Note: the PDK is modified. The flow below ran on ASAP7 with modified .lib files, in which the cells' delays, pin capacitances and power were randomly rescaled. The results are therefore not those of the original ASAP7. The other PDK files (.lef, .gds, wire RC) are unchanged.

===== config.mk =====
export PLATFORM = asap7
export DESIGN_NAME = delay_line_align
export DESIGN_NICKNAME = d
export VERILOG_FILES = /design/src/rtl/delay_line_align.sv
export SDC_FILE = /design/constraint.sdc
export NUM_CORES = 1
export LEC_CHECK = 0
export BUFFER_PORTS_ARGS = -buffer_cell BUFx4_ASAP7_75t_R
export CORE_UTILIZATION = 65
export CORNER = TC
export CTS_BUF_LIST = BUFx4_ASAP7_75t_R
export DETAILED_ROUTE_END_ITERATION = 16
export HOLD_SLACK_MARGIN = 10.0
export PLACE_DENSITY_LB_ADDON = 0.12
export SLEW_MARGIN = 20
export SYNTH_ARGS = -nofsm -noshare
export SYNTH_HDL_FRONTEND = slang
export SYNTH_SLANG_ARGS = --single-unit
export TC_NLDM_LIB_FILES = /design/modified/asap7sc7p5t_AO_RVT_TT_nldm_211120.lib /design/modified/asap7sc7p5t_INVBUF_RVT_TT_nldm_220122.lib /design/modified/asap7sc7p5t_OA_RVT_TT_nldm_211120.lib /design/modified/asap7sc7p5t_SIMPLE_RVT_TT_nldm_211120.lib /design/modified/asap7sc7p5t_SEQ_RVT_TT_nldm_220123.lib

===== constraint.sdc =====
# times in ps, capacitances in fF
create_clock -name clk -period 710 [get_ports clk]
set_input_delay 142 -clock clk [delete_from_list [all_inputs] [get_ports clk]]
set_output_delay 142 -clock clk [all_outputs]
set_load 1 [all_outputs]

===== src/rtl/delay_line_align.sv =====
// Programmable-latency delay line for a sync/counter/data bundle. Any change of
// dly_sel re-enters FILL, which blanks the outputs until the new latency has been refilled.
module delay_line_align #(
    parameter int BITWIDTH = 7,
    parameter int DATA_W   = 16,
    parameter int NCH      = 4,
    parameter int MAX_DLY  = 16,
    parameter int DLY_W    = 4
) (
    input  logic                    clk,
    input  logic                    rst,
    input  logic [DLY_W-1:0]        dly_sel,
    input  logic                    en_sync_in,
    input  logic [BITWIDTH+1:0]     cnt_sync_in,
    input  logic [NCH*DATA_W-1:0]   din,
    output logic                    en_sync_out,
    output logic [BITWIDTH+1:0]     cnt_sync_out,
    output logic [NCH*DATA_W-1:0]   dout,
    output logic                    dly_busy
);

    localparam int CNT_W = BITWIDTH + 2;
    localparam int DW    = NCH * DATA_W;
    localparam int TAP_W = 1 + CNT_W + DW;

    typedef enum logic {FILL = 1'b0, RUN = 1'b1} state_t;

    state_t             state, next_state;
    logic [DLY_W-1:0]   dly_q;
    logic [DLY_W-1:0]   fill_cnt, fill_nxt;
    logic [DLY_W-1:0]   d_m1;
    logic               change;
    logic [TAP_W-1:0]   in_word;
    logic [TAP_W-1:0]   sel_word;
    logic [TAP_W-1:0]   tap_p0 [MAX_DLY-1];
    logic [TAP_W-1:0]   out_p1;
    logic               busy_p1;

    // D-1, with out-of-range selections clamped to the deepest tap
    function automatic logic [DLY_W-1:0] clamp_sel(input logic [DLY_W-1:0] s);
        if (32'(s) >= MAX_DLY)
            return DLY_W'(MAX_DLY - 1);
        return s;
    endfunction

    assign in_word = {en_sync_in, cnt_sync_in, din};
    assign d_m1    = clamp_sel(dly_q);
    assign change  = (dly_sel != dly_q);

    // Tap selection: D=1 bypasses the taps so the output register is the only stage.
    always_comb begin
        sel_word = in_word;
        for (int k = 0; k < MAX_DLY - 1; k++) begin
            if (d_m1 == DLY_W'(k + 1))
                sel_word = tap_p0[k];
        end
    end

    always_comb begin
        next_state = state;
        fill_nxt   = fill_cnt;
        if (change) begin
            next_state = FILL;
            fill_nxt   = '0;
        end else if (state == FILL) begin
            if (fill_cnt == d_m1) begin
                next_state = RUN;
                fill_nxt   = '0;
            end else begin
                fill_nxt = fill_cnt + 1'b1;
            end
        end
    end

    // Stage p0: free-running taps, never flushed by a latency change.
    always_ff @(posedge clk or negedge rst) begin
        if (!rst) begin
            for (int k = 0; k < MAX_DLY - 1; k++)
                tap_p0[k] <= '0;
        end else begin
            tap_p0[0] <= in_word;
            for (int k = 1; k < MAX_DLY - 1; k++)
                tap_p0[k] <= tap_p0[k-1];
        end
    end

    // Stage p1: control state and output registers, blanked while refilling.
    always_ff @(posedge clk or negedge rst) begin
        if (!rst) begin
            state    <= FILL;
            dly_q    <= '0;
            fill_cnt <= '0;
            out_p1   <= '0;
            busy_p1  <= 1'b1;
        end else begin
            state    <= next_state;
            dly_q    <= dly_sel;
            fill_cnt <= fill_nxt;
            out_p1   <= (next_state == RUN) ? sel_word : '0;
            busy_p1  <= (next_state == FILL);
        end
    end

    assign en_sync_out  = out_p1[TAP_W-1];
    assign cnt_sync_out = out_p1[DW +: CNT_W];
    assign dout         = out_p1[DW-1:0];
    assign dly_busy     = busy_p1;

endmodule


===== asap7_excerpts/config.mk =====
# Some lines of asap7/config.mk
# The design's config.mk overrides what is set with ?=.
export DONT_USE_CELLS          = *x1p*_ASAP7* *xp*_ASAP7*
export DONT_USE_CELLS          += SDF* ICG*
export MIN_ROUTING_LAYER       ?= M2
export MIN_CLK_ROUTING_LAYER   ?= M4
export MAX_ROUTING_LAYER       ?= M7

===== asap7_excerpts/tech.lef =====
# Some lines of asap7/lef/asap7_tech_1x_201209.lef
LAYER M1
  TYPE ROUTING ;
  DIRECTION VERTICAL ;
  PITCH 0.036 ;
  WIDTH 0.018 ;
END M1
LAYER M2
  TYPE ROUTING ;
  DIRECTION HORIZONTAL ;
  WIDTH 0.018 ;
  PITCH 0.045 0.036 ;
END M2
LAYER M3
  TYPE ROUTING ;
  DIRECTION VERTICAL ;
  PITCH 0.036 ;
  WIDTH 0.018 ;
END M3
LAYER M4
  TYPE ROUTING ;
  DIRECTION HORIZONTAL ;
  PITCH 0.048 ;
  WIDTH 0.024 ;
END M4
LAYER M5
  TYPE ROUTING ;
  DIRECTION VERTICAL ;
  PITCH 0.048 ;
  WIDTH 0.024 ;
END M5
LAYER M6
  TYPE ROUTING ;
  DIRECTION HORIZONTAL ;
  PITCH 0.064 ;
  WIDTH 0.032 ;
END M6
LAYER M7
  TYPE ROUTING ;
  DIRECTION VERTICAL ;
  PITCH 0.064 ;
  WIDTH 0.032 ;
  TYPE ROUTING ;
  DIRECTION VERTICAL ;
END M7
# Some lines of asap7/lef/asap7sc7p5t_28_R_1x_220121a.lef
SITE asap7sc7p5t
  CLASS CORE ;
  SIZE 0.054 BY 0.270 ;
END asap7sc7p5t

===== asap7_excerpts/setRC.tcl =====
# Some lines of asap7/setRC.tcl
# Resistance in kohm and capacitance in fF, per um of wire. Final timing uses extracted values instead.
set_layer_rc -layer M2 -resistance 4.62311E-02 -capacitance 1.84542E-01
set_layer_rc -layer M3 -resistance 3.63251E-02 -capacitance 1.53955E-01
set_layer_rc -layer M4 -resistance 2.03083E-02 -capacitance 1.89434E-01
set_layer_rc -layer M5 -resistance 1.93005E-02 -capacitance 1.71593E-01
set_layer_rc -layer M6 -resistance 1.18619E-02 -capacitance 1.76146E-01
set_layer_rc -layer M7 -resistance 1.25311E-02 -capacitance 1.47030E-01
set_wire_rc -signal -resistance 3.23151E-02 -capacitance 1.73323E-01
set_wire_rc -clock -resistance 5.13971E-02 -capacitance 1.44549E-01

===== asap7_excerpts/modified/cells.lib =====
/* modified .lib (not the original values) */
/* Excerpt of the modified library that the flow read. It holds, for a selection of cell families,
   the type with the most total area after synthesis of the first run. Some cells of the worst setup
   path after synthesis of the first run are included. Some of that path's arcs have their delay
   table, with only the index points near the path's slews and loads. Where several tables fit an
   arc's edges, the slowest sets its delay; tables that set no delay on this path are left out. The
   other tables are samples, cut to their first index points. All files have the units and
   conditions of the first. Other cells, attributes and tables are omitted. */
/* /design/modified/asap7sc7p5t_AO_RVT_TT_nldm_211120.lib (modified) */
library (asap7sc7p5t_AO_RVT_TT_nldm_211120) {
  delay_model : table_lookup;
  capacitive_load_unit (1,ff);
  leakage_power_unit : "1pW";
  time_unit : "1ps";
  voltage_unit : "1V";
  input_threshold_pct_fall : 50;
  input_threshold_pct_rise : 50;
  nom_voltage : 0.7;
  output_threshold_pct_fall : 50;
  output_threshold_pct_rise : 50;
  slew_lower_threshold_pct_fall : 10;
  slew_lower_threshold_pct_rise : 10;
  slew_upper_threshold_pct_fall : 90;
  slew_upper_threshold_pct_rise : 90;
  lu_table_template (delay_template_7x7_x1) {
    variable_1 : input_net_transition;
    variable_2 : total_output_net_capacitance;
  }
  power_lut_template (power_template_7x7_x1) {
    variable_1 : input_transition_time;
    variable_2 : total_output_net_capacitance;
  }
  cell (AO221x1_ASAP7_75t_R) {
    area : 0.1458;
    leakage_power () {
      value : 203.123;
    }
    pin (Y) {
      direction : output;
      function : "(A1 * A2) + (B1 * B2) + (C)";
      internal_power () {
        related_pin : "C";
        when : "(!A1 * !A2 * !B1 * !B2)";
        rise_power (power_template_7x7_x1) {
          index_1 ("5, 10, 20");
          index_2 ("0.72, 1.44");
          values ( \
            "0.0881317, 0.0916753", \
            "0.0860142, 0.0894058", \
            "0.0818955, 0.0843035" \
          );
        }
      }
    }
    pin (A1) {
      direction : input;
      capacitance : 0.533258;
      rise_capacitance : 0.525361;
      fall_capacitance : 0.533258;
    }
    pin (A2) {
      direction : input;
      capacitance : 0.494495;
      rise_capacitance : 0.491993;
      fall_capacitance : 0.494495;
    }
    pin (B1) {
      direction : input;
      capacitance : 0.585155;
      rise_capacitance : 0.584939;
      fall_capacitance : 0.585155;
    }
    pin (B2) {
      direction : input;
      capacitance : 0.547998;
      rise_capacitance : 0.547998;
      fall_capacitance : 0.541728;
    }
    pin (C) {
      direction : input;
      capacitance : 0.544274;
      rise_capacitance : 0.537035;
      fall_capacitance : 0.544274;
    }
  }
  cell (AO222x2_ASAP7_75t_R) {
    area : 0.17496;
    pin (Y) {
      direction : output;
      function : "(A1 * A2) + (B1 * B2) + (C1 * C2)";
      timing () {
        related_pin : "B2";
        timing_sense : positive_unate;
        timing_type : combinational;
        when : "(A1 * !A2 * B1 * C1 * !C2)";
        cell_fall (delay_template_7x7_x1) {
          index_1 ("5, 10, 20");
          index_2 ("1.44, 2.88");
          values ( \
            "35.1048, 38.7915", \
            "36.23, 39.9184", \
            "38.3219, 42.002" \
          );
        }
      }
    }
    pin (A1) {
      direction : input;
      capacitance : 0.619194;
      rise_capacitance : 0.611062;
      fall_capacitance : 0.619194;
    }
    pin (A2) {
      direction : input;
      capacitance : 0.581573;
      rise_capacitance : 0.581566;
      fall_capacitance : 0.581573;
    }
    pin (B1) {
      direction : input;
      capacitance : 0.61517;
      rise_capacitance : 0.607672;
      fall_capacitance : 0.61517;
    }
    pin (B2) {
      direction : input;
      capacitance : 0.563922;
      rise_capacitance : 0.563922;
      fall_capacitance : 0.562498;
    }
    pin (C1) {
      direction : input;
      capacitance : 0.665733;
      rise_capacitance : 0.665733;
      fall_capacitance : 0.664716;
    }
    pin (C2) {
      direction : input;
      capacitance : 0.616739;
      rise_capacitance : 0.616739;
      fall_capacitance : 0.608613;
    }
  }
}
/* /design/modified/asap7sc7p5t_INVBUF_RVT_TT_nldm_220122.lib (modified) */
library (asap7sc7p5t_INVBUF_RVT_TT_nldm_211120) {
  lu_table_template (delay_template_7x7_x1) {
    variable_1 : input_net_transition;
    variable_2 : total_output_net_capacitance;
  }
  power_lut_template (power_template_7x7_x1) {
    variable_1 : input_transition_time;
    variable_2 : total_output_net_capacitance;
  }
  cell (BUFx2_ASAP7_75t_R) {
    area : 0.0729;
    leakage_power () {
      value : 361.529;
    }
    pin (Y) {
      direction : output;
      function : "A";
    }
    pin (A) {
      direction : input;
      capacitance : 0.486194;
      rise_capacitance : 0.486194;
      fall_capacitance : 0.486149;
    }
  }
  cell (BUFx6f_ASAP7_75t_R) {
    area : 0.1458;
    pin (Y) {
      direction : output;
      function : "A";
      timing () {
        related_pin : "A";
        timing_sense : positive_unate;
        timing_type : combinational;
        cell_fall (delay_template_7x7_x1) {
          index_1 ("20, 40");
          index_2 ("5.76, 11.52, 23.04");
          values ( \
            "20.8962, 24.2496, 30.2175", \
            "26.346, 29.8159, 35.8327" \
          );
        }
      }
    }
    pin (A) {
      direction : input;
      capacitance : 1.09461;
      rise_capacitance : 1.09354;
      fall_capacitance : 1.09461;
    }
  }
  cell (INVx1_ASAP7_75t_R) {
    area : 0.04374;
    leakage_power () {
      value : 135.571;
    }
    pin (Y) {
      direction : output;
      function : "!A";
      timing () {
        related_pin : "A";
        timing_sense : negative_unate;
        timing_type : combinational;
        cell_rise (delay_template_7x7_x1) {
          index_1 ("5, 10, 20");
          index_2 ("0.72, 1.44, 2.88");
          values ( \
            "7.18344, 10.2349, 16.1985", \
            "9.04733, 12.0805, 18.0054", \
            "12.0569, 15.8793, 22.0112" \
          );
        }
      }
      internal_power () {
        related_pin : "A";
        rise_power (power_template_7x7_x1) {
          index_1 ("5, 10, 20");
          index_2 ("0.72, 1.44");
          values ( \
            "0.0972608, 0.0998056", \
            "0.0929896, 0.0953904", \
            "0.091492, 0.0930096" \
          );
        }
      }
    }
    pin (A) {
      direction : input;
      capacitance : 0.669522;
      rise_capacitance : 0.669522;
      fall_capacitance : 0.669219;
    }
  }
}
/* /design/modified/asap7sc7p5t_OA_RVT_TT_nldm_211120.lib (modified) */
library (asap7sc7p5t_OA_RVT_TT_nldm_211120) {
  lu_table_template (delay_template_7x7_x1) {
    variable_1 : input_net_transition;
    variable_2 : total_output_net_capacitance;
  }
  cell (OA21x2_ASAP7_75t_R) {
    area : 0.10206;
    leakage_power () {
      value : 400.1;
    }
    pin (Y) {
      direction : output;
      function : "(A1 * B) + (A2 * B)";
    }
    pin (A1) {
      direction : input;
      capacitance : 0.721089;
      rise_capacitance : 0.711288;
      fall_capacitance : 0.721089;
    }
    pin (A2) {
      direction : input;
      capacitance : 0.760358;
      rise_capacitance : 0.759101;
      fall_capacitance : 0.760358;
    }
    pin (B) {
      direction : input;
      capacitance : 0.74445;
      rise_capacitance : 0.74445;
      fall_capacitance : 0.734644;
    }
  }
  cell (OA222x2_ASAP7_75t_R) {
    area : 0.17496;
    pin (Y) {
      direction : output;
      function : "(A1 * B1 * C1) + (A1 * B1 * C2) + (A1 * B2 * C1) + (A1 * B2 * C2) + (A2 * B1 * C1) + (A2 * B1 * C2) + (A2 * B2 * C1) + (A2 * B2 * C2)";
      timing () {
        related_pin : "B2";
        timing_sense : positive_unate;
        timing_type : combinational;
        when : "(A1 * A2 * !B1 * !C1 * C2)";
        cell_fall (delay_template_7x7_x1) {
          index_1 ("5, 10");
          index_2 ("1.44, 2.88, 5.76");
          values ( \
            "16.7865, 18.9675, 22.4669", \
            "17.5309, 19.7119, 23.2049" \
          );
        }
      }
    }
    pin (A1) {
      direction : input;
      capacitance : 0.765792;
      rise_capacitance : 0.765639;
      fall_capacitance : 0.765792;
    }
    pin (A2) {
      direction : input;
      capacitance : 0.709059;
      rise_capacitance : 0.700211;
      fall_capacitance : 0.709059;
    }
    pin (B1) {
      direction : input;
      capacitance : 0.707976;
      rise_capacitance : 0.707976;
      fall_capacitance : 0.699594;
    }
    pin (B2) {
      direction : input;
      capacitance : 0.648586;
      rise_capacitance : 0.647381;
      fall_capacitance : 0.648586;
    }
    pin (C1) {
      direction : input;
      capacitance : 0.713027;
      rise_capacitance : 0.713027;
      fall_capacitance : 0.703596;
    }
    pin (C2) {
      direction : input;
      capacitance : 0.669743;
      rise_capacitance : 0.669743;
      fall_capacitance : 0.669258;
    }
  }
}
/* /design/modified/asap7sc7p5t_SIMPLE_RVT_TT_nldm_211120.lib (modified) */
library (asap7sc7p5t_SIMPLE_RVT_TT_nldm_211120) {
  lu_table_template (delay_template_7x7_x1) {
    variable_1 : input_net_transition;
    variable_2 : total_output_net_capacitance;
  }
  cell (AND2x2_ASAP7_75t_R) {
    area : 0.08748;
    pin (Y) {
      direction : output;
      function : "(A * B)";
      timing () {
        related_pin : "A";
        timing_sense : positive_unate;
        timing_type : combinational;
        cell_rise (delay_template_7x7_x1) {
          index_1 ("10, 20, 40, 80");
          index_2 ("1.44, 2.88");
          values ( \
            "13.5491, 15.8938", \
            "15.0643, 17.405", \
            "17.5556, 19.9354", \
            "21.1348, 23.6166" \
          );
        }
      }
    }
    pin (A) {
      direction : input;
      capacitance : 0.43016;
      rise_capacitance : 0.43016;
      fall_capacitance : 0.418392;
    }
    pin (B) {
      direction : input;
      capacitance : 0.468427;
      rise_capacitance : 0.468162;
      fall_capacitance : 0.468427;
    }
  }
  cell (AND4x1_ASAP7_75t_R) {
    area : 0.10206;
    leakage_power () {
      value : 128.058;
    }
    pin (Y) {
      direction : output;
      function : "(A * B * C * D)";
    }
    pin (A) {
      direction : input;
      capacitance : 0.529212;
      rise_capacitance : 0.528182;
      fall_capacitance : 0.529212;
    }
    pin (B) {
      direction : input;
      capacitance : 0.491744;
      rise_capacitance : 0.491744;
      fall_capacitance : 0.48164;
    }
    pin (C) {
      direction : input;
      capacitance : 0.488881;
      rise_capacitance : 0.488881;
      fall_capacitance : 0.47712;
    }
    pin (D) {
      direction : input;
      capacitance : 0.505323;
      rise_capacitance : 0.505323;
      fall_capacitance : 0.493774;
    }
  }
  cell (NAND2x1_ASAP7_75t_R) {
    area : 0.08748;
    leakage_power () {
      value : 114.957;
    }
    pin (Y) {
      direction : output;
      function : "(!A) + (!B)";
      timing () {
        related_pin : "A";
        timing_sense : negative_unate;
        timing_type : combinational;
        cell_rise (delay_template_7x7_x1) {
          index_1 ("5, 10");
          index_2 ("0.72, 1.44");
          values ( \
            "10.6884, 13.7415", \
            "12.4553, 15.6086" \
          );
        }
      }
    }
    pin (A) {
      direction : input;
      capacitance : 0.940674;
      rise_capacitance : 0.940674;
      fall_capacitance : 0.906272;
    }
    pin (B) {
      direction : input;
      capacitance : 0.940814;
      rise_capacitance : 0.939401;
      fall_capacitance : 0.940814;
    }
  }
  cell (NOR2x1_ASAP7_75t_R) {
    area : 0.08748;
    leakage_power () {
      value : 202.695;
    }
    pin (Y) {
      direction : output;
      function : "(!A * !B)";
      timing () {
        related_pin : "B";
        timing_sense : negative_unate;
        timing_type : combinational;
        cell_fall (delay_template_7x7_x1) {
          index_1 ("20, 40, 80");
          index_2 ("0.72, 1.44, 2.88");
          values ( \
            "10.1634, 12.9057, 17.2843", \
            "13.2921, 17.0297, 22.7977", \
            "17.5639, 22.5856, 30.5408" \
          );
        }
      }
    }
    pin (A) {
      direction : input;
      capacitance : 1.0314;
      rise_capacitance : 0.992655;
      fall_capacitance : 1.0314;
    }
    pin (B) {
      direction : input;
      capacitance : 1.0477;
      rise_capacitance : 1.0477;
      fall_capacitance : 1.04515;
    }
  }
  cell (OR3x1_ASAP7_75t_R) {
    area : 0.08748;
    leakage_power () {
      value : 136.325;
    }
    pin (Y) {
      direction : output;
      function : "(A) + (B) + (C)";
      timing () {
        related_pin : "A";
        timing_sense : positive_unate;
        timing_type : combinational;
        cell_rise (delay_template_7x7_x1) {
          index_1 ("5, 10");
          index_2 ("0.72, 1.44, 2.88");
          values ( \
            "7.58368, 9.32805, 12.643", \
            "8.53883, 10.2799, 13.6001" \
          );
        }
      }
    }
    pin (A) {
      direction : input;
      capacitance : 0.597424;
      rise_capacitance : 0.597424;
      fall_capacitance : 0.595306;
    }
    pin (B) {
      direction : input;
      capacitance : 0.558593;
      rise_capacitance : 0.54716;
      fall_capacitance : 0.558593;
    }
    pin (C) {
      direction : input;
      capacitance : 0.558881;
      rise_capacitance : 0.546383;
      fall_capacitance : 0.558881;
    }
  }
  cell (TIEHIx1_ASAP7_75t_R) {
    area : 0.04374;
    leakage_power () {
      value : 1.47308;
    }
    pin (H) {
      direction : output;
      function : "1";
    }
  }
  cell (XNOR2x2_ASAP7_75t_R) {
    area : 0.16038;
    leakage_power () {
      value : 328.786;
    }
    pin (Y) {
      direction : output;
      function : "(A * B) + (!A * !B)";
      timing () {
        related_pin : "A";
        timing_sense : positive_unate;
        timing_type : combinational;
        when : "B";
        cell_rise (delay_template_7x7_x1) {
          index_1 ("5, 10, 20");
          index_2 ("1.44, 2.88");
          values ( \
            "15.8643, 18.5416", \
            "16.7008, 19.3777", \
            "18.3294, 20.9975" \
          );
        }
      }
    }
    pin (A) {
      direction : input;
      capacitance : 1.10883;
      rise_capacitance : 1.10397;
      fall_capacitance : 1.10883;
    }
    pin (B) {
      direction : input;
      capacitance : 1.072;
      rise_capacitance : 1.072;
      fall_capacitance : 0.952778;
    }
  }
}
/* /design/modified/asap7sc7p5t_SEQ_RVT_TT_nldm_220123.lib (modified) */
library (asap7sc7p5t_SEQ_RVT_TT_nldm_220123) {
  lu_table_template (delay_template_7x7) {
    variable_1 : input_net_transition;
    variable_2 : total_output_net_capacitance;
  }
  power_lut_template (passive_power_template_7x1) {
    variable_1 : input_transition_time;
  }
  cell (DFFASRHQNx1_ASAP7_75t_R) {
    area : 0.37908;
    leakage_power () {
      value : 522.285;
    }
    pin (QN) {
      direction : output;
      function : "IQN";
      timing () {
        related_pin : "CLK";
        timing_sense : non_unate;
        timing_type : rising_edge;
        cell_fall (delay_template_7x7) {
          index_1 ("5, 10, 20");
          index_2 ("1.44, 2.88");
          values ( \
            "54.645, 63.1831", \
            "56.2664, 64.8087", \
            "59.4239, 67.9678" \
          );
        }
      }
    }
    pin (CLK) {
      direction : input;
      capacitance : 0.486044;
      rise_capacitance : 0.486044;
      fall_capacitance : 0.484151;
      internal_power () {
        when : "(!D * !RESETN * !SETN * !QN)";
        rise_power (passive_power_template_7x1) {
          index_1 ("5, 10, 20");
          values ( \
            "0.224292, 0.221851, 0.217752" \
          );
        }
      }
    }
    pin (D) {
      direction : input;
      capacitance : 0.589763;
      rise_capacitance : 0.589763;
      fall_capacitance : 0.586693;
    }
    pin (RESETN) {
      direction : input;
      capacitance : 0.776779;
      rise_capacitance : 0.776779;
      fall_capacitance : 0.77419;
    }
    pin (SETN) {
      direction : input;
      capacitance : 1.13342;
      rise_capacitance : 1.1311;
      fall_capacitance : 1.13342;
    }
    ff (IQN,IQNN) {
      clear : "!SETN";
      clocked_on : "CLK";
      next_state : "!D";
      preset : "!RESETN";
    }
  }
}

(results with the modified .lib)
# The excerpt's cells in the synthesized netlist of the first run
[synth_cell_usage]
columns = ["lib_cell", "count", "total_area_um2"]
rows = [
  ["DFFASRHQNx1", 1194, 452.622],
  ["INVx1", 1119, 48.945],
  ["AO221x1", 236, 34.409],
  ["OA21x2", 228, 23.270],
  ["BUFx2", 217, 15.819],
  ["OA222x2", 63, 11.022],
  ["NAND2x1", 119, 10.410],
  ["AO222x2", 42, 7.348],
  ["AND4x1", 64, 6.532],
  ["OR3x1", 58, 5.074],
  ["NOR2x1", 43, 3.762],
  ["AND2x2", 14, 1.225],
  ["BUFx6f", 6, 0.875],
  ["XNOR2x2", 4, 0.642],
  ["TIEHIx1", 1, 0.044],
  ["types not in the excerpt (20)", 478, 56.760],
  ["all cells", 3886, 678.757],
]

# Worst setup path after synthesis of the first run, arc by arc
# No wires, ideal clock.
[synth_launch]
path_kind = "register -> register"
launch_clk_at_ps = 0.0
[synth_arcs]
columns = ["lib_cell", "arc", "edge_in_out", "input_slew_ps", "fanout", "output_load_fF", "cell_delay_ps", "out_arrival_ps"]
rows = [
  ["DFFASRHQNx1", "CLK -> QN", "rise -> fall", 0.0, 2, 1.74, 54.8, 54.8],
  ["BUFx6f", "A -> Y", "fall -> fall", 28.1, 10, 8.65, 24.8, 79.6],
  ["NOR2x2", "A -> Y", "fall -> rise", 13.3, 7, 4.66, 15.9, 95.5],
  ["AND2x2", "A -> Y", "rise -> rise", 22.1, 3, 1.46, 15.4, 110.9],
  ["BUFx2", "A -> Y", "rise -> rise", 7.8, 10, 5.78, 24.6, 135.5],
  ["NOR2x1", "B -> Y", "rise -> fall", 25.8, 4, 2.44, 17.4, 152.9],
  ["BUFx2", "A -> Y", "fall -> fall", 21.4, 10, 8.24, 32.6, 185.5],
  ["OA21x2", "B -> Y", "fall -> fall", 28.3, 1, 0.56, 12.9, 198.4],
  ["AO222x2", "B2 -> Y", "fall -> fall", 4.9, 1, 0.56, 32.8, 231.2],
  ["AO222x2", "B2 -> Y", "fall -> fall", 10.5, 1, 0.70, 34.4, 265.7],
  ["OA222x2", "B1 -> Y", "fall -> fall", 10.9, 1, 0.65, 16.6, 282.2],
  ["OA222x2", "B2 -> Y", "fall -> fall", 6.1, 1, 1.26, 16.7, 298.9],
  ["AOI21x1", "A1 -> Y", "fall -> rise", 7.3, 1, 0.59, 8.1, 307.0],
]
[synth_capture]
t_arrival_ps = 307.0
required_ps = 691.1
slack_ps = 384.1

(results with the modified .lib)
==> run metrics, run 1 <==
Cell Count Post-Placement=5348; mean area per synthesized cell=0.1747 sq um; sinks on the clock net=1194; M3 wire length=5849 um; horizontal die dimension=34.31 um; filler cell count in the final layout=4948; share of post-route cells with drive strength above 1=between 10% and 20%; area of the core=1036 sq um; Final Cell Area=781.9 sq um; number of levels the H-tree was split into=4; Hold Buf Count CTS=0; worst min-delay path category=in -> async; routed length per placed instance=2.319 um; remaining antenna violation count=0; final sum of negative setup slack=0 ps; RSZ-0062 raised after global routing=false; CTS tree=done; full die area=between 1000 and 1500 sq um; register bit total from synthesis=1194; clock-pin slew on the worst setup and hold paths=15 ps; status=completed; number of vias per cell after detailed routing=about 7.3; number of buffers created by CTS=~210; Iteration-0 DRC Markers=1832; clock network latency to the later pin of the worst-skew pair=roughly 110 ps; sort of element at the end of the critical path=register; Critical Path Start=d_m1[3]; placement row count=119; Slew @ Worst Pin=273.3 ps; highest clock rate=1868 MHz; clock root buffer=BUFx4_ASAP7_75t_R; crit path time final=535.4 ps; net count of the finished layout=between 5000 and 6000; maximum number of pins on one net before global-route repair=124; total number of vias=around 42000; total wire length=about 13000 um; Layout area overhead=15.20%; cells resized by post-CTS repair=0; number of port buffers=154; sequential cell area fraction in the yosys report=66.68%; dpl hpwl=between 8000 and 9000 um; Mapped Cells=3886; Reg-to-Reg Start=d_m1[3]; power density over cell area=4076 nW/um^2; residual overflow from global routing=0; max-capacitance violation count=0; Routability Congestion=0.5825; synthesized cell area=slightly below 700 sq um; length of routed M4 wiring=2622 um; Relative slew margins=14.59%; Pins Over Slew Limit=0; share of the cycle needed by the critical path after routing=75.41%; VDD IR-drop max=1.693 mV; count of cell types in the netlist=35; Yosys warnings=1; Bufs on Longest Clock Path=3; Pwr Total=0.003187 W; total routing usage reported by global routing=13.41%; Final setup viols=0; top fanout value on the critical path=47; kind of critical path=reg -> reg; Die Height=34.31 um; LEAKAGE=929.9 nW; data required time at the worst endpoint=approximately 800 ps; number of optimization iterations in the first detailed-route pass=6; first-pass GRT wire length=20260 um; M2 wire length=around 4500 um; Worst Setup Start Kind=register; number of global-route vias before repair=35930; Setup Fix Bufs, Post-CTS=0; Final Hold Viols=0; Antenna Diode Count=0; number of design rule violations left after detail routing=0; Layout Cells excl Fill=5723; critical path arrival=623 ps; clock skew after layout=around 10 ps; boundary pin count=between 150 and 200; effective utilization at floorplan=about 66%; area post-placement=743.3 sq um; core utilization of the finished layout=75.49%
-- critical path: stages (launching register included) --
cell and delay [ps]:
DFFASRHQNx1_ASAP7_75t_R 120, BUFx3_ASAP7_75t_R 50, AND4x1_ASAP7_75t_R 96, BUFx3_ASAP7_75t_R 83
AO21x1_ASAP7_75t_R 29, AOI211x1_ASAP7_75t_R 8, AO221x1_ASAP7_75t_R 28, AO221x1_ASAP7_75t_R 26
AO21x1_ASAP7_75t_R 27, AOI21x1_ASAP7_75t_R 12, OA211x2_ASAP7_75t_R 14
-- sequential cells by signal, indices dropped and copies added, names as in the netlist --
register,flops
fill_cnt,4
state,1
out_p1,74
tap_p0,1110
d_m1,4
dly_busy,1
-- Yosys cell counts --
master	number	share of area [%]
DFFASRHQNx1_ASAP7_75t_R	1194	67
INVx1_ASAP7_75t_R	1119	7.2
AO221x1_ASAP7_75t_R	236	5.1
OA21x2_ASAP7_75t_R	228	3.4
AO21x1_ASAP7_75t_R	227	2.9
BUFx2_ASAP7_75t_R	217	2.3
NAND2x1_ASAP7_75t_R	119	1.5
AOI221x1_ASAP7_75t_R	82	2.5
AND4x1_ASAP7_75t_R	64	0.96
OA222x2_ASAP7_75t_R	63	1.6
OR3x1_ASAP7_75t_R	58	0.75
AOI21x1_ASAP7_75t_R	56	0.96
NOR2x1_ASAP7_75t_R	43	0.55
AO222x2_ASAP7_75t_R	42	1.1
OA211x2_ASAP7_75t_R	26	0.45
BUFx3_ASAP7_75t_R	16	0.21
AND2x2_ASAP7_75t_R	14	0.18
AO32x1_ASAP7_75t_R	14	0.24
OAI21x1_ASAP7_75t_R	13	0.22
AOI211x1_ASAP7_75t_R	12	0.31
AND3x1_ASAP7_75t_R	8	0.10
BUFx6f_ASAP7_75t_R	6	0.13
XNOR2x2_ASAP7_75t_R	4	0.095
XOR2x2_ASAP7_75t_R	4	0.095
AOI22x1_ASAP7_75t_R	3	0.064
BUFx4f_ASAP7_75t_R	3	0.052
OAI22x1_ASAP7_75t_R	3	0.064
OR2x2_ASAP7_75t_R	3	0.039
NAND2x2_ASAP7_75t_R	2	0.043
NOR2x2_ASAP7_75t_R	2	0.043
BUFx12f_ASAP7_75t_R	1	0.039
BUFx5_ASAP7_75t_R	1	0.017
INVx2_ASAP7_75t_R	1	0.0086
OR4x1_ASAP7_75t_R	1	0.015
TIEHIx1_ASAP7_75t_R	1	0.0064
-- stage by stage --
| stage | hold slack [ps] | worst slack, ps |
|---|---|---|
| 2_1_floorplan | 46.47 | 384.1 |
| 3_3_place_gp | 46.59 | 184.6 |
| 3_5_place_dp | 46.89 | 180.5 |
| 4_1_cts | 28.58 | 174.8 |
| 5_1_grt | 19.61 | 162.0 |
| 6_report | 32.42 | 174.6 |
-- routing by layer --
| layer | GRT usage (%) | part of all wire [%] | vias up |
|---|---|---|---|
| M1 | - | - | 14250 |
| M2 | 37.96 | 34 | 23140 |
| M3 | 23.00 | 44 | 3929 |
| M4 | 4.802 | 20 | 337 |
| M5 | 2.459 | 2.0 | 10 |
| M6 | 0 | 0.098 | 0 |
| M7 | 0 | 0 | - |
-- cell type report --
cell class                      count  area [sq um]  share of cell area, %
Inverter                         1120         49.03                  6.271
Clock inverter                     26         1.298                 0.1659
Clock buffer                      339         34.60                  4.425
Timing Repair Buffer              225         25.21                  3.224
Multi-Input combinational cell   1327         158.3                  20.24
Tie cell                         1194         52.23                  6.679
Tap cell                          298         8.690                  1.111
Sequential cell                  1194         452.6                  57.88
-- power by group --
part | internal [W] | leakage, nW | switching (W)
Sequential | 0.00137 | 384 | 0.0000605
Combinational | 0.000128 | 436 | 0.000254
Clock | 0.000678 | 110 | 0.000697
-- worst paths after layout --
check | slack (ps) | cells past startpoint | endpoint
min in group clk | 39 | 1 | tap_p0[1084]
max in group asynchronous | 419 | 3 | tap_p0[14]
min reg2reg | 41 | 1 | tap_p0[580]
max | 175 | 10 | out_p1[66]
min | 32 | 1 | tap_p0[979]
max reg2reg | 175 | 10 | out_p1[66]
-- kinds of logic (layout without fill, tap and decap cells) --
| family | Yosys count | in the layout | synth area share [%] |
|---|---|---|---|
| AOI/OAI and AO/OA | 1005 | 1005 | 18.91 |
| other | 1 | 1194 | 0.006444 |
| buffers and inverters | 1364 | 1710 | 9.993 |
| and+or+nand+nor | 314 | 314 | 4.221 |
| DFF | 1194 | 1194 | 66.68 |
| xor gates and xnor gates | 8 | 8 | 0.1890 |
-- layout by cell type, fill, tap and decap left out, drive strengths merged --
cell type,netlist,final
XOR2,4,4
BUF,244,564
OA21,228,228
AO221,236,236
OR2,3,3
OAI21,13,13
NOR2,45,45
AND4,64,64
NAND2,121,121
XNOR2,4,4
INV,1120,1146
AND2,14,14
AO21,227,227
OA222,63,63
OR3,58,58
AOI22,3,3
OR4,1,1
TIEHI,1,1194
OAI22,3,3
AOI21,56,56
AOI211,12,12
OA211,26,26
AOI221,82,82
AO32,14,14
DFFASRHQN,1194,1194
AO222,42,42
AND3,8,8
No activity file was read; power rests on OpenSTA's default activity.
==> run 2: changes to the inputs <==
--- a/config.mk
+++ b/config.mk
@@ -5,8 +5,9 @@
 export SDC_FILE = /design/constraint.sdc
 export NUM_CORES = 1
 export LEC_CHECK = 0
+export ABC_AREA = 1
 export BUFFER_PORTS_ARGS = -buffer_cell BUFx4_ASAP7_75t_R
-export CORE_UTILIZATION = 65
+export CORE_UTILIZATION = 64
 export CORNER = TC
 export CTS_BUF_LIST = BUFx4_ASAP7_75t_R
 export DETAILED_ROUTE_END_ITERATION = 16
==> constraint.sdc (replaced) <==
# times in ps, capacitances in fF
create_clock -name clk -period 510 [get_ports clk]
set_input_delay 102 -clock clk [delete_from_list [all_inputs] [get_ports clk]]
set_output_delay 102 -clock clk [all_outputs]
set_load 1 [all_outputs]
(results with the modified .lib)
==> run 2 against run 1 <==
Sequential cell count stayed put. Critical path type unchanged. First-iteration DRC count shrank 44%. Non-clock buffer count is 197 higher. Core utilization is 1.6 points lower. Cell area increased by 9.7%. Global-route usage fell by 2.6 points. Combinational power up 92%. Critical endpoint is now out_p1[18]. Area after synthesis grew 10%. Register-to-register slack worse by 81 ps.
==> run metrics, run 2 <==
count of cell types in the netlist=27 (-23%); worst setup timing slack at the placement stage=117.6 ps (-62.85 ps); filler cell count in the final layout=5968 (+21%); most common library cell in the layout ignoring fill and taps=INVx1_ASAP7_75t_R; Pins Over Slew Limit=0 (unchanged); highest clock rate=2399 MHz (+28%); Yosys warnings=1 (unchanged); full die area=1307 sq um (+11%); list of cells traversed by the critical path=NAND2x1 -> BUFx6f -> NOR2x1 -> BUFx6f -> OAI21x1 -> OA21x2 -> OAI21x1 -> AND2x2 -> OAI21x1 -> OAI21x1 -> OAI21x1 -> OAI21x1 -> OAI21x1 -> OAI21x1 -> OAI21x1 -> AOI21x1; power density over cell area=5377 nW/um^2 (+32%); mean area per synthesized cell=0.1552 sq um (-11%); Slew @ Worst Pin=252.7 ps (-20.65 ps); number of design rule violations left after detail routing=0 (unchanged); final sum of negative setup slack=0 ps (unchanged); RSZ-0062 raised after global routing=false; critical path's most frequent cell=OAI21x1_ASAP7_75t_R; Worst Setup Start Kind=register; share of the cycle needed by the critical path after routing=81.73% (+6.3 points); sequential cell area fraction in the yosys report=60.62% (-6.1 points); kind of critical path=reg -> reg; Regs by FF count=tap_p0 (1110), out_p1 (74); Reg-to-Reg Start=d_m1[3]; area share of the leading cell type in the synthesized netlist=60.62% (-6.1 points); Top FF cell, synth=DFFASRHQNx1_ASAP7_75t_R; footprint of the multi-input gates=215.5 sq um (+36%); Routability Congestion=0.5508 (-5.4%); peak per-stage delay on the critical path=82 ps (-38 ps); total wire length=11370 um (-14%); register containing the most flip-flops in the final layout=tap_p0; number of vias per cell after detailed routing=6.340 (-13%); critical path arrival=518 ps (-105 ps); worst min-delay path category=in -> reg; residual overflow from global routing=0 (unchanged); dpl hpwl=7962 um (-7.2%); Critical Path Start=d_m1[3]; Critical R2R Capture=out_p1[18]; depth of the worst register-to-register path=16 (+6); net count of the finished layout=6413 (+20%); Iteration-0 DRC Markers=1020 (-44%); Final setup viols=0 (unchanged); register bit total from synthesis=1194 (unchanged); ys async rst share=100.0% (unchanged); Setup Fix Bufs, Post-CTS=0 (unchanged); worst reg2reg setup slack=93 ps (-81 ps); placement row count=126 (+5.9%); Antenna Diode Count=0 (unchanged); number of optimization iterations in the first detailed-route pass=4 (-2); crit path time final=416.8 ps (-118.6 ps); Commonest cells post-synth=INVx1_ASAP7_75t_R (1197), DFFASRHQNx1_ASAP7_75t_R (1194), OAI21x1_ASAP7_75t_R (778); Die Height=36.16 um (+5.4%); cell types occupying the most area after synthesis=DFFASRHQNx1_ASAP7_75t_R (61%), OAI21x1_ASAP7_75t_R (12%), INVx1_ASAP7_75t_R (7.0%); synthesized cell area=746.7 sq um (+10%); LEAKAGE=1144 nW (+23%); maximum number of pins on one net before global-route repair=98 (-21%); library cell with the largest summed area after synthesis=DFFASRHQNx1_ASAP7_75t_R; most common cell in the netlist=INVx1_ASAP7_75t_R; Final Cell Area=857.7 sq um (+9.7%); effective utilization at floorplan=64.31% (-1.2 points); clock skew after layout=9.505 ps (-0.7309 ps); status=completed; VDD IR-drop max=1.925 mV (+14%); sinks on the clock net=1194 (unchanged); first-pass GRT wire length=19090 um (-5.8%); number of global-route vias before repair=38140 (+6.1%); library cell contributing the largest single delay on the critical path=DFFASRHQNx1_ASAP7_75t_R; flip-flop count of the largest register, all copies and words added=1110 (unchanged); Bufs on Longest Clock Path=3 (unchanged); Relative slew margins=21.04% (+6.5 points); data required time at the worst endpoint=612 ps (-186 ps); clock root buffer=BUFx4_ASAP7_75t_R; boundary pin count=155 (unchanged); total number of vias=43120 (+3.5%); Layout area overhead=14.87%; number of port buffers=154 (unchanged); clock network latency to the later pin of the worst-skew pair=113 ps (about the same); CTS tree=done; number of buffers created by CTS=213 (unchanged); share of post-route cells with drive strength above 1=18.96% (+1.2 points); Mapped Cells=4810 (+24%); routed length per placed instance=1.671 um (-28%); horizontal die dimension=36.16 um (+5.4%); capturing instance or port of the critical path=out_p1[18]; remaining antenna violation count=0 (unchanged); max-capacitance violation count=0 (unchanged); number of levels the H-tree was split into=4 (unchanged); sort of element at the end of the critical path=register; area post-placement=809.1 sq um (+8.9%); top fanout value on the critical path=45 (-4.3%); commonest cells after routing, fill and taps aside=INVx1_ASAP7_75t_R (1207), DFFASRHQNx1_ASAP7_75t_R (1194), TIEHIx1_ASAP7_75t_R (1194); area of all sequential standard cells=452.6 sq um (unchanged); Final Hold Viols=0 (unchanged); Setup WS post-layout=93.18 ps (-81.39 ps); total routing usage reported by global routing=10.82% (-2.6 points); area of the core=1161 sq um (+12%); clock-pin slew on the worst setup and hold paths=15 ps (about the same)
run 2: cell count changes after synthesis, moves of 42 or more:
cell / previous run / this run
OA222x2_ASAP7_75t_R: 63 / 0
AOI221x1_ASAP7_75t_R: 82 / 0
OAI21x1_ASAP7_75t_R: 13 / 778
OR3x1_ASAP7_75t_R: 58 / 413
AND2x2_ASAP7_75t_R: 14 / 74
AND4x1_ASAP7_75t_R: 64 / 1
OA21x2_ASAP7_75t_R: 228 / 361
AO222x2_ASAP7_75t_R: 42 / 0
INVx1_ASAP7_75t_R: 1119 / 1197
AO221x1_ASAP7_75t_R: 236 / 0
run 2: cells by family after synthesis:
group / synth area share [%]
compound gates: 20.66
other cells: 0.005858
buf+inv: 10.52
flops: 60.62
simple gates: 8.023
xor+xnor: 0.1718
run 2: what timing repair did:
action | 4_1_cts | 5_1_grt
hold buffers | 158 | 12
gates resized for setup | 0 | 0
hold endpoints to repair | 116 | 12
run 2: layout make-up:
type,count,area share [%]
Clock inverter,28,0.1734
Clock buffer,340,4.046
Multi-Input combinational cell,2107,25.12
Inverter,1201,6.147
Tie cell,1194,6.089
Sequential cell,1194,52.77
Timing Repair Buffer,422,4.578
Tap cell,316,1.074
run 2: worst min-delay path by stage:
| stage | to | from | slack (ps) | depth (start not counted) |
|---|---|---|---|---|
| after global placement | tap_p0[59] | tap_p0[133] | 47 | 1 |
| after CTS | tap_p0[1089] | din[53] | 14 | 3 |
| final | tap_p0[1105] | cnt_sync_in[5] | 28 | 3 |
| after floorplan | tap_p0[0] | tap_p0[74] | 47 | 1 |
| after detailed placement | tap_p0[1] | tap_p0[75] | 47 | 1 |
| after global routing | tap_p0[1097] | din[61] | 10 | 3 |
run 2: critical path, delay by kind of cell (launching register included):
kind / cells / cell delay (ps)
AO/OA/AOI/OAI: 11 / 110
AND/OR/NAND/NOR: 3 / 96
flip-flops: 1 / 82
buffers and inverters: 2 / 66
run 2: report_power, final:
part	leakage, nW	switching [W]	internal, W
clock network	111	0.000961	0.000948
logic	649	0.000500	0.000233
registers	384	0.0000611	0.00191
run 2: layer usage:
| layer | wire, um | GRT usage, % | up-vias | share of wire [%] |
|---|---|---|---|---|
| M5 | 247 | 2.210 | 0 | 2.2 |
| M1 | - | - | 16760 | - |
| M2 | 4742 | 31.20 | 23650 | 42 |
| M7 | 0 | 0 | - | 0 |
| M4 | 1241 | 2.636 | 297 | 11 |
| M3 | 5137 | 18.68 | 2415 | 45 |
| M6 | 0 | 0 | 0 | 0 |
run 2: through the flow:
stage / hold slack [ps] / std cells / utilization (%) / power, W
2_1_floorplan: 46.85 / 6003 / - / 0.002578
3_3_place_gp: 46.91 / 6264 / 69.69 / 0.002709
3_5_place_dp: 47.31 / 6264 / 69.69 / 0.002720
4_1_cts: 14.31 / 6790 / 73.80 / 0.004629
5_1_grt: 10.00 / 6802 / 73.88 / 0.004793
6_report: 27.92 / 6802 / 73.88 / 0.004612
==> run 3: changes to the inputs <==
==> constraint.sdc (replaced) <==
# times in ps, capacitances in fF
create_clock -name clk -period 435 [get_ports clk]
set_input_delay 87 -clock clk [delete_from_list [all_inputs] [get_ports clk]]
set_output_delay 87 -clock clk [all_outputs]
set_load 1 [all_outputs]
(results with the modified .lib)
==> run 3 against run 2 <==
Setup slack lost 36 ps. Sequential cell count did not move. Clock power rose by 19%. Maximum frequency rose by 10%. Register-to-register slack lost 36 ps. Hold slack worse by 6.6 ps. Core utilization grew 0.77 points. Cell count increased by 1.4%. Sequential power up 17%. Critical endpoint is now out_p1[34]. Largest power group unchanged. Highest routed layer unchanged.
==> run metrics, run 3 (same netlist as run 2, synthesis figures left out) <==
RSZ-0062 raised after global routing=false; horizontal die dimension=36.16 um (unchanged); register containing the most flip-flops in the final layout=tap_p0; data required time at the worst endpoint=523 ps (-89 ps); routed length per placed instance=1.690 um (+1.1%); effective utilization at floorplan=64.31% (unchanged); number of design rule violations left after detail routing=0 (unchanged); highest clock rate=2647 MHz (+10%); register share of total power=42.3% (-0.4 points); status=completed; Worst Setup Start Kind=register; full die area=1307 sq um (unchanged); number of port buffers=154 (unchanged); area of the core=1161 sq um (unchanged); Final Hold Viols=0 (unchanged); worst setup timing slack at the placement stage=75.91 ps (-41.73 ps); Setup WS post-layout=57.15 ps (-36.03 ps); worst min-delay path category=in -> async; Bufs on Longest Clock Path=3 (unchanged); CTS tree=done; Gate power share=16.0% (about the same); clock root buffer=BUFx4_ASAP7_75t_R; clock-pin slew on the worst setup and hold paths=16 ps (about the same); total internal power=0.003679 W (+19%); crit path time final=377.8 ps (-38.97 ps); Die Height=36.16 um (unchanged); number of levels the H-tree was split into=4 (unchanged); boundary pin count=155 (unchanged); critical path arrival=466 ps (-53 ps); clock network latency to the later pin of the worst-skew pair=110 ps (-3 ps); VDD IR-drop max=2.134 mV (+11%); M3 wire length=5322 um (+3.6%); top fanout value on the critical path=26 (-42%); Antenna Diode Count=0 (unchanged); area post-placement=811.5 sq um (+0.30%); number of vias per cell after detailed routing=6.333 (-0.11%); sinks on the clock net=1194 (unchanged); number of global-route vias before repair=38580 (+1.2%); flip-flop count of the largest register, all copies and words added=1110 (unchanged); total wire length=11650 um (+2.5%); kind of critical path=reg -> reg; Pwr Total=0.005457 W (+18%); most common library cell in the layout ignoring fill and taps=INVx1_ASAP7_75t_R; Final Cell Area=866.7 sq um (+1.0%); clock skew after layout=8.835 ps (-0.6696 ps); number of buffers created by CTS=213 (unchanged); max-capacitance violation count=0 (unchanged); length of routed M4 wiring=1237 um (-0.32%); net switching component of the power=0.001777 W (+17%); commonest cells after routing, fill and taps aside=INVx1_ASAP7_75t_R (1205), DFFASRHQNx1_ASAP7_75t_R (1194), TIEHIx1_ASAP7_75t_R (1194); placement row count=126 (unchanged); residual overflow from global routing=0 (unchanged); worst slack on hold paths=21.34 ps (-6.579 ps); power density over cell area=6296 nW/um^2 (+17%); final sum of negative setup slack=0 ps (unchanged); Setup Fix Bufs, Post-CTS=0 (unchanged); Layout area overhead=16.07%; first-pass GRT wire length=19420 um (+1.7%); net count of the finished layout=6501 (+1.4%); total routing usage reported by global routing=11.04% (+0.22 points); Final setup viols=0 (unchanged); number of optimization iterations in the first detailed-route pass=4 (unchanged); Iteration-0 DRC Markers=1188 (+16%); M2 wire length=4843 um (+2.1%); LEAKAGE=1177 nW (+2.9%); Relative slew margins=21.74% (+0.70 points); Regs by FF count=tap_p0 (1110), out_p1 (74); total number of vias=43660 (+1.3%); share of the cycle needed by the critical path after routing=86.86% (+5.1 points); switching power as a share of total power=32.57% (-0.44 points); Pins Over Slew Limit=0 (unchanged); Routability Congestion=0.5522 (+0.25%); remaining antenna violation count=0 (unchanged); share of post-route cells with drive strength above 1=20.14% (+1.2 points); maximum number of pins on one net before global-route repair=108 (+10%); dpl hpwl=8123 um (+2.0%); clock share of power=41.7% (+0.3 points); Slew @ Worst Pin=250.4 ps (-2.243 ps); sort of element at the end of the critical path=register
[run 3: power by group through the flow]
| stage | clock network (W) | registers [W] | logic [W] |
|---|---|---|---|
| after floorplan | 0 | 0.00234 | 0.000681 |
| after global placement | 0 | 0.00235 | 0.000829 |
| after detailed placement | 0 | 0.00235 | 0.000839 |
| after CTS | 0.00229 | 0.00231 | 0.000869 |
| after global routing | 0.00242 | 0.00231 | 0.000930 |
| final | 0.00228 | 0.00231 | 0.000874 |
[run 3: worst max-delay path, cell delays in order (launching register included)]
cell	delay (ps)
DFFASRHQNx1_ASAP7_75t_R	83
INVx3_ASAP7_75t_R	23
NAND2x2_ASAP7_75t_R	21
NOR2x1_ASAP7_75t_R	18
BUFx6f_ASAP7_75t_R	32
BUFx6f_ASAP7_75t_R	37
OAI21x1_ASAP7_75t_R	8
OA21x2_ASAP7_75t_R	14
OAI21x1_ASAP7_75t_R	6
AND2x2_ASAP7_75t_R	16
OAI21x1_ASAP7_75t_R	7
OAI21x1_ASAP7_75t_R	9
OAI21x1_ASAP7_75t_R	8
OAI21x1_ASAP7_75t_R	11
OAI21x1_ASAP7_75t_R	8
OAI21x1_ASAP7_75t_R	10
OAI21x1_ASAP7_75t_R	7
AOI21x1_ASAP7_75t_R	11
[run 3: worst paths after layout]
path,start,endpoint,slack [ps],cells after the start
min in group clk,din[40],tap_p0[1076],29,4
max in group asynchronous,rst,tap_p0[326],300,4
max,d_m1[1],out_p1[34],57,17
max reg2reg,d_m1[1],out_p1[34],57,17
min reg2reg,tap_p0[251],tap_p0[177],41,1
min,rst,tap_p0[54],21,3
[run 3: routing by layer]
| layer | vias up | share of wire [%] | global-route usage [%] |
|---|---|---|---|
| M1 | 16940 | - | - |
| M2 | 24010 | 42 | 31.79 |
| M3 | 2437 | 46 | 19.32 |
| M4 | 279 | 11 | 2.484 |
| M5 | 0 | 2.1 | 2.204 |
| M6 | 0 | 0 | 0 |
| M7 | - | 0 | 0 |
[run 3: layout make-up]
cell class	count	area, sq um
sequential	1194	452.6
fill	5784	294.3
multi-input combinational	2107	215.5
inverter	1201	52.72
tie	1194	52.23
timing repair buffer	510	47.22
clock buffer	357	36.44
tap	316	9.215
clock inverter	16	0.7582
[run 3: repair_timing]
action                    4_1_cts  5_1_grt
gates resized for setup         0        0
hold endpoints to repair      100        2
hold buffers                  234        2
[run 3: through the flow]
stage	cells	util (%)
floorplan	6003	-
global placement	6284	69.90
detailed placement	6284	69.90
CTS	6891	74.57
global route	6895	74.65
finish	6895	74.65
